**config.mk**
```make
export PLATFORM = ihp-sg13g2
export DESIGN_NAME = alu_mul_sequencer
export DESIGN_NICKNAME = d
export VERILOG_FILES = /design/src/rtl/mul_seq_pkg.sv /design/src/rtl/mul_step_counter.sv /design/src/rtl/alu_mul_sequencer.sv
export SDC_FILE = /design/constraint.sdc
export NUM_CORES = 1
export LEC_CHECK = 0
export ABC_AREA = 1
export BUFFER_PORTS_ARGS = -buffer_cell sg13g2_buf_2
export CAP_MARGIN = 20
export CELL_PAD_IN_SITES_DETAIL_PLACEMENT = 1
export CELL_PAD_IN_SITES_GLOBAL_PLACEMENT = 2
export CORE_MARGIN = 20
export CORE_UTILIZATION = 30
export CTS_CLUSTER_DIAMETER = 150
export DETAILED_ROUTE_END_ITERATION = 6
export PLACE_DENSITY = 0.75
export SKIP_LAST_GASP = 1
export SYNTH_ARGS = -nofsm -noshare
export SYNTH_HDL_FRONTEND = slang
export SYNTH_SLANG_ARGS = --single-unit
```
**constraint.sdc**
```tcl
create_clock -name clk -period 4.45 [get_ports clk]
set_clock_uncertainty 0.1 [all_clocks]
set_input_delay 0.89 -clock clk [delete_from_list [all_inputs] [get_ports clk]]
set_output_delay 0.89 -clock clk [all_outputs]
set_load 0.01 [all_outputs]
```
**src/rtl/mul_seq_pkg.sv**
```systemverilog
// Shared types and constants for the shift-add multiply sequencer.
// Contents: FSM state enum, ALU select codes, counter width helper.
package mul_seq_pkg;

    typedef enum logic [1:0] {
        ST_IDLE = 2'd0,
        ST_RUN  = 2'd1,
        ST_DONE = 2'd2
    } mul_state_e;

    localparam logic [3:0] ALU_SEL_ADD = 4'b0010;
    localparam logic [3:0] ALU_SEL_AND = 4'b0000;

    // Bits needed to hold the values 0..n inclusive.
    function automatic int cnt_width(input int n);
        return $clog2(n + 1);
    endfunction

endpackage

```
**src/rtl/mul_step_counter.sv**
```systemverilog
// Loadable down-counter tracking remaining shift-add steps.
// Ports: clk, rst (async, active high), load_i (load N), dec_i (count down),
//        clr_i (force 0), cnt_o (current count), is_last_o (count == 1).
module mul_step_counter
    import mul_seq_pkg::*;
#(
    parameter int N  = 32,
    parameter int CW = cnt_width(N)
) (
    input  logic          clk,
    input  logic          rst,
    input  logic          load_i,
    input  logic          dec_i,
    input  logic          clr_i,
    output logic [CW-1:0] cnt_o,
    output logic          is_last_o
);

    logic [CW-1:0] cnt_q;
    logic [CW-1:0] cnt_d;

    always_comb begin
        cnt_d = cnt_q;
        if (load_i) begin
            cnt_d = CW'(N);
        end else if (clr_i) begin
            cnt_d = '0;
        end else if (dec_i && (cnt_q != '0)) begin
            cnt_d = cnt_q - 1'b1;
        end
    end

    always_ff @(posedge clk or posedge rst) begin
        if (rst) begin
            cnt_q <= '0;
        end else begin
            cnt_q <= cnt_d;
        end
    end

    assign cnt_o     = cnt_q;
    assign is_last_o = (cnt_q == CW'(1));

endmodule

```
**src/rtl/alu_mul_sequencer.sv**
```systemverilog
// Unsigned NxN->2N radix-2 shift-add multiplier borrowing the external ALU adder.
// Ports: req_* (operand handshake), resp_* (product handshake), alu_* (ALU
// operands/select/ownership out, sum/carry in). Optional: MULSEQ_EARLY_EXIT_EN
// finishes early once the remaining multiplier bits are all zero.
module alu_mul_sequencer
    import mul_seq_pkg::*;
#(
    parameter int N = 32
) (
    input  logic           clk,
    input  logic           rst,
    input  logic           req_valid_i,
    output logic           req_ready_o,
    input  logic [N-1:0]   req_a_i,
    input  logic [N-1:0]   req_b_i,
    output logic           resp_valid_o,
    input  logic           resp_ready_i,
    output logic [2*N-1:0] resp_prod_o,
    output logic [N-1:0]   alu_a_o,
    output logic [N-1:0]   alu_b_o,
    output logic [3:0]     alu_sel_o,
    output logic           alu_busy_o,
    input  logic [N-1:0]   alu_result_i,
    input  logic           alu_carry_i
);

    localparam int CW = cnt_width(N);

    mul_state_e    state_q, state_d;
    logic [N-1:0]  acc_hi_q, acc_hi_d;
    logic [N-1:0]  acc_lo_q, acc_lo_d;
    logic [N-1:0]  mcand_q, mcand_d;
    logic [N-1:0]  mplr_q, mplr_d;

    logic          cnt_load;
    logic          cnt_dec;
    logic          cnt_clr;
    logic [CW-1:0] cnt;
    logic          cnt_last;
    logic          early_exit;
    logic [2*N-1:0] acc_shr;

    mul_step_counter #(.N(N), .CW(CW)) u_cnt (
        .clk       (clk),
        .rst       (rst),
        .load_i    (cnt_load),
        .dec_i     (cnt_dec),
        .clr_i     (cnt_clr),
        .cnt_o     (cnt),
        .is_last_o (cnt_last)
    );

`ifdef MULSEQ_EARLY_EXIT_EN
    // Remaining steps would only add zero; collapse them into one shift.
    assign early_exit = (state_q == ST_RUN) && (mplr_q == '0);
`else
    assign early_exit = 1'b0;
`endif

    assign acc_shr = {acc_hi_q, acc_lo_q} >> cnt;

    always_comb begin
        state_d      = state_q;
        acc_hi_d     = acc_hi_q;
        acc_lo_d     = acc_lo_q;
        mcand_d      = mcand_q;
        mplr_d       = mplr_q;
        cnt_load     = 1'b0;
        cnt_dec      = 1'b0;
        cnt_clr      = 1'b0;
        req_ready_o  = 1'b0;
        resp_valid_o = 1'b0;
        alu_a_o      = '0;
        alu_b_o      = '0;
        alu_sel_o    = ALU_SEL_AND;
        alu_busy_o   = 1'b0;

        unique case (state_q)
            ST_IDLE: begin
                req_ready_o = 1'b1;
                if (req_valid_i) begin
                    mcand_d  = req_a_i;
                    mplr_d   = req_b_i;
                    acc_hi_d = '0;
                    acc_lo_d = '0;
                    cnt_load = 1'b1;
                    state_d  = ST_RUN;
                end
            end
            ST_RUN: begin
                if (early_exit) begin
                    {acc_hi_d, acc_lo_d} = acc_shr;
                    cnt_clr = 1'b1;
                    state_d = ST_DONE;
                end else begin
                    alu_busy_o = 1'b1;
                    alu_sel_o  = ALU_SEL_ADD;
                    alu_a_o    = acc_hi_q;
                    alu_b_o    = mplr_q[0] ? mcand_q : '0;
                    // Sum plus carry becomes the new top; the whole
                    // accumulator shifts right by one.
                    {acc_hi_d, acc_lo_d} =
                        {alu_carry_i, alu_result_i, acc_lo_q[N-1:1]};
                    mplr_d  = mplr_q >> 1;
                    cnt_dec = 1'b1;
                    if (cnt_last) begin
                        state_d = ST_DONE;
                    end
                end
            end
            ST_DONE: begin
                resp_valid_o = 1'b1;
                if (resp_ready_i) begin
                    state_d = ST_IDLE;
                end
            end
            default: begin
                state_d = ST_IDLE;
            end
        endcase
    end

    always_ff @(posedge clk or posedge rst) begin
        if (rst) begin
            state_q  <= ST_IDLE;
            acc_hi_q <= '0;
            acc_lo_q <= '0;
            mcand_q  <= '0;
            mplr_q   <= '0;
        end else begin
            state_q  <= state_d;
            acc_hi_q <= acc_hi_d;
            acc_lo_q <= acc_lo_d;
            mcand_q  <= mcand_d;
            mplr_q   <= mplr_d;
        end
    end

    assign resp_prod_o = {acc_hi_q, acc_lo_q};

endmodule

```
; Word-level counts from Yosys, hierarchy flattened
; Cells that the tools add are included.
[totals]
ff_bits = 136
inputBits = 101
word_cells = 41
[op_classes]
add_sub_neg = 1
n_eq_ne = 6
n_mux = 20
reduce_logical = 8
[op_table]
columns = cell, count
row1 = $pmux W32 S2, 3
row2 = $mux W32, 5
row3 = $mux W6, 2
row4 = $mux W2, 4
row5 = $eq A6 B1 Y1 const B, 1
row6 = $ne A2 B2 Y1 const B, 3
row7 = $pmux W2 S3, 1
row8 = $reduce_bool A6 Y1, 1
row9 = $sub A6 B1 Y6 const B, 1
row10 = $mux W1, 5
row11 = $reduce_and A2 Y1, 2
row12 = $reduce_bool A2 Y1, 2
row13 = $reduce_and A3 Y1, 1
row14 = $eq A2 B1 Y1 const B, 1
row15 = $eq A2 B2 Y1 const B, 1
row16 = $logic_not A2 Y1, 1
row17 = $logic_and A1 B1 Y1, 1

; Logic depth before layout (Yosys ltp)
[depth]
ltp_word = 5
ltp_mapped = 8
ltp_nobuf = 7

; Hierarchy
; A second synthesis with hierarchy kept.
[unflattened]
hier_cells = 784
area_unflattened_um2 = 11804.5
[by_module_without_submodules]
columns = mod, instances, cells_per_inst, area_each_um2
row1 = alu_mul_sequencer, 1, 733, 11135.0
row2 = mul_step_counter, 1, 51, 669.5

; Worst setup path after synthesis
; OpenSTA, ideal clock, no wires.
[synth_timing]
path_kind = reg2out
start = register state_q[1]
end = output port alu_a_o[10]
arrival_ns = 0.704
required_ns = 3.460
setup_slack_ns = 2.756
path_stages_with_launch = 8
path_cell_list = dfrbpq_1 > inv_2 > nand2_1 > buf_4 > buf_8 > buf_8 > buf_4 > nor2_1
[synth_via]
elab_chain_len = 2
[synth_rtl]
columns = item, line
row1 = "start, declared", alu_mul_sequencer.sv:29  ; mul_state_e state_q, state_d;
row2 = "start signal, assigned", alu_mul_sequencer.sv:131  ; state_q <= state_d;
row3 = $eq A2 B1 Y1, alu_mul_sequencer.sv:78  ; unique case (state_q)
row4 = $mux W32, alu_mul_sequencer.sv:78
row5 = "end, declared", alu_mul_sequencer.sv:19  ; output logic [N-1:0] alu_a_o,
; Every way passes these cells.

; Final worst setup path
[layout_timing]
start = register state_q[1]
end = output port alu_a_o[26]
; Same word-level chain as after synthesis.

==> results.ini <==
[clock_tree]
clock-sinks = 136
ctsHtreeMaxLevel = 5
cts_tree = done
cts_resized = 0
numCtsBuffers = 49
clockBufferDepth = 3
post-cts-setup-buffers = 0
clk_pin_slew_ps = 30
postCtsHoldBufs = 0
insertion_delay_ps = 370
cts_root_buf = buf_8

[route]
wl_metal3_um = 14360
wl_metal4_um = 23
wl_metal2_um = 14600
route.vias.total = 5311
routed_via_density = 5.187
drt_iter0_drc = 159
wl_per_cell_um = 28.30
antenna_left = 0
routed_wl_um = 28980
first_pass_iters = 4
drc = 0

[yosys]
syn_avg_cell_area_um2 = 16.59
synth_ff_type = dfrbpq_1
ys_ff_latch = 136
synthCells = 697
yosys_warnings = 1
synth_cell_types = 24
ys_seq_area_share_pct = 57.62
netlist_area_mm2 = 0.01156

[power_and_ir_drop]
vdd_ir_drop_max_mv = 6.339
power.leakage_nw = 1425
p_per_area_mw_per_mm2 = 362.6

[hold_path]
hp-class = reg -> reg

[critical_path]
r2r_start = state_q[0]
worst_path_max_delay_cell = buf_1
critPathMaxStageDelay_ps = 230
cpMostUsedCell = buf_1
cp_max_fo = 8
path_class = reg -> out
worstPathRequired_ps = 3460
startpoint = state_q[1]
reg2reg_setup_slack_ps = 2600
r2r_cells = 9
critPathTopFamily = buffers and inverters
cp_num_buf_inv = 6
critPathCapture = alu_a_o[26]
worstPathArrival_ps = 1670
cp-start-kind = flip-flop
r2r-end = mplr_q[18]
crit_path_cell_trace = inv_2, nand2_1, buf_1, buf_1, buf_1, buf_1, nor2_1, buf_2
cp.depth = 8
worst_setup_path_end_kind = primary output

[grt]
grt_usage_pct = 6.827
antenna_found_initial = 0
grt_max_degree = 17
grt_pass1_wl_um = 43220
grt_overflow = 0
grt_pass1_vias = 6127

[sta]
fin_crit_ps = 2658
fin_tns_setup_ps = 0
period_share_pct = 59.72
hold_viol_final = 0
max-slew-margin-rel_pct = 89.97
tightest_slew_ps = 251.5
whs_ps = 189.3
slew_viol_final = 0
rsz0062_at_grt = false
max_freq_ghz = 0.3763
drv_fanout = 1
finalSetupViolCount = 0

[floorplanning]
nWellTaps = 0
start_util_pct = 30.63
core-area_mm2 = 0.03775
dieWidth_um = 236.3
io_pins = 236
die_area_mm2 = 0.05585
row_count = 51
fp.dieH_um = 236.3

[placed_design]
place_congestion = 0.5835
dp_hpwl_um = 23430
place_area_mm2 = 0.01358
port_buffers = 232

[layout]
drive_gt1_share_pct = 31.15
insertedDiodeCount = 0
area_growth_pct = 30.83
final_cell_area_mm2 = 0.01513
nets = 1119

[run_status]
status = complete, but fails checks
violations = max-fanout violations

[job]
drv_cap = 0

logic make-up after synthesis:
| family | count (synthesis) | synth area share, % |
|---|---|---|
| AND/OR/NAND/NOR | 260 | 17.43 |
| AO/OA/AOI/OAI | 162 | 14.17 |
| flip-flops | 136 | 57.62 |
| buffers and inverters | 135 | 10.31 |
| XOR/XNOR | 2 | 0.2511 |
| multiplexers | 1 | 0.1569 |
| other | 1 | 0.06276 |
placed cells by master, fill, tap and decap left out:
cell type	instances
a21oi_1	34
a21oi_2	31
buf_1	83
buf_16	16
buf_2	232
buf_8	33
dfrbpq_1	136
inv_1	93
inv_2	2
inv_4	1
mux2_1	1
nand2_1	67
nand2_2	2
nand2b_1	47
nand3_1	8
nand3b_1	2
nor2_1	130
nor2_2	2
nor2b_1	1
nor3_1	1
o21ai_1	97
tielo	3
xnor2_1	2
cells in the mapped netlist, types with 7 or more instances:
cell type	instances	area (µm²)
dfrbpq_1	136	6662
nor2_1	130	943.5
o21ai_1	97	880.0
inv_1	85	462.7
nand2_1	67	486.3
nand2b_1	47	426.4
a21oi_1	34	308.4
a21oi_2	31	450.0
buf_4	27	391.9
buf_2	8	72.58
nand3_1	8	72.58
buf_8	7	165.1
layer usage:
metal,GRT usage (%),share of wire (%)
Metal4,0,0.079
Metal3,12.19,50
Metal2,15.41,50
Metal5,0,0
how the worst min path moves through the flow:
stage | slack [ps] | cells past startpoint | end | from
after detailed placement | 180 | 2 | mcand_q[30] | mcand_q[30]
after global routing | 210 | 2 | acc_lo_q[30] | acc_lo_q[30]
after CTS | 190 | 2 | mcand_q[30] | mcand_q[30]
after floorplan | 170 | 2 | u_cnt.cnt_o[5] | u_cnt.cnt_o[5]
after global placement | 180 | 2 | mcand_q[26] | mcand_q[26]
final | 190 | 2 | mcand_q[27] | mcand_q[27]
registers in the layout, summed over array words and instances, names as in the netlist:
register,count
acc_lo_q,32
u_cnt.cnt_o,6
state_q,2
acc_hi_q,32
mplr_q,32
mcand_q,32
per-stage QoR:
step	util, %	setup slack (ps)	total power, W	std cells
4_1_cts	40.07	1732	0.005556	1024
3_5_place_dp	35.97	1838	0.004027	967
6_report	40.07	1792	0.005485	1024
3_3_place_gp	35.97	1901	0.004007	967
5_1_grt	40.07	1553	0.005806	1024
2_1_floorplan	-	929.7	0.003407	699
final cells by class:
class                      instances  area, µm²
multi-input combinational        425       3701
clock buffer                      49       1504
fill                            2691      22630
clock inverter                     8      43.55
tie                                3      21.77
sequential                       136       6662
timing repair buffer             315       2707
inverter                          88      488.1
worst register-to-register path: cells and delay by family (launching register included):
| kind | cells | stage delay, ps |
|---|---|---|
| buffers and inverters | 5 | 1010 |
| AOI/OAI and AO/OA | 2 | 230 |
| DFF | 1 | 220 |
| and+or+nand+nor | 2 | 170 |
where the power goes:
group,internal (W),switching [W],total [W]
Sequential,0.00231,0.000149,0.00246
Combinational,0.000617,0.000904,0.00152
Clock,0.00107,0.000438,0.00151
No activity file was read; power rests on OpenSTA's default activity.
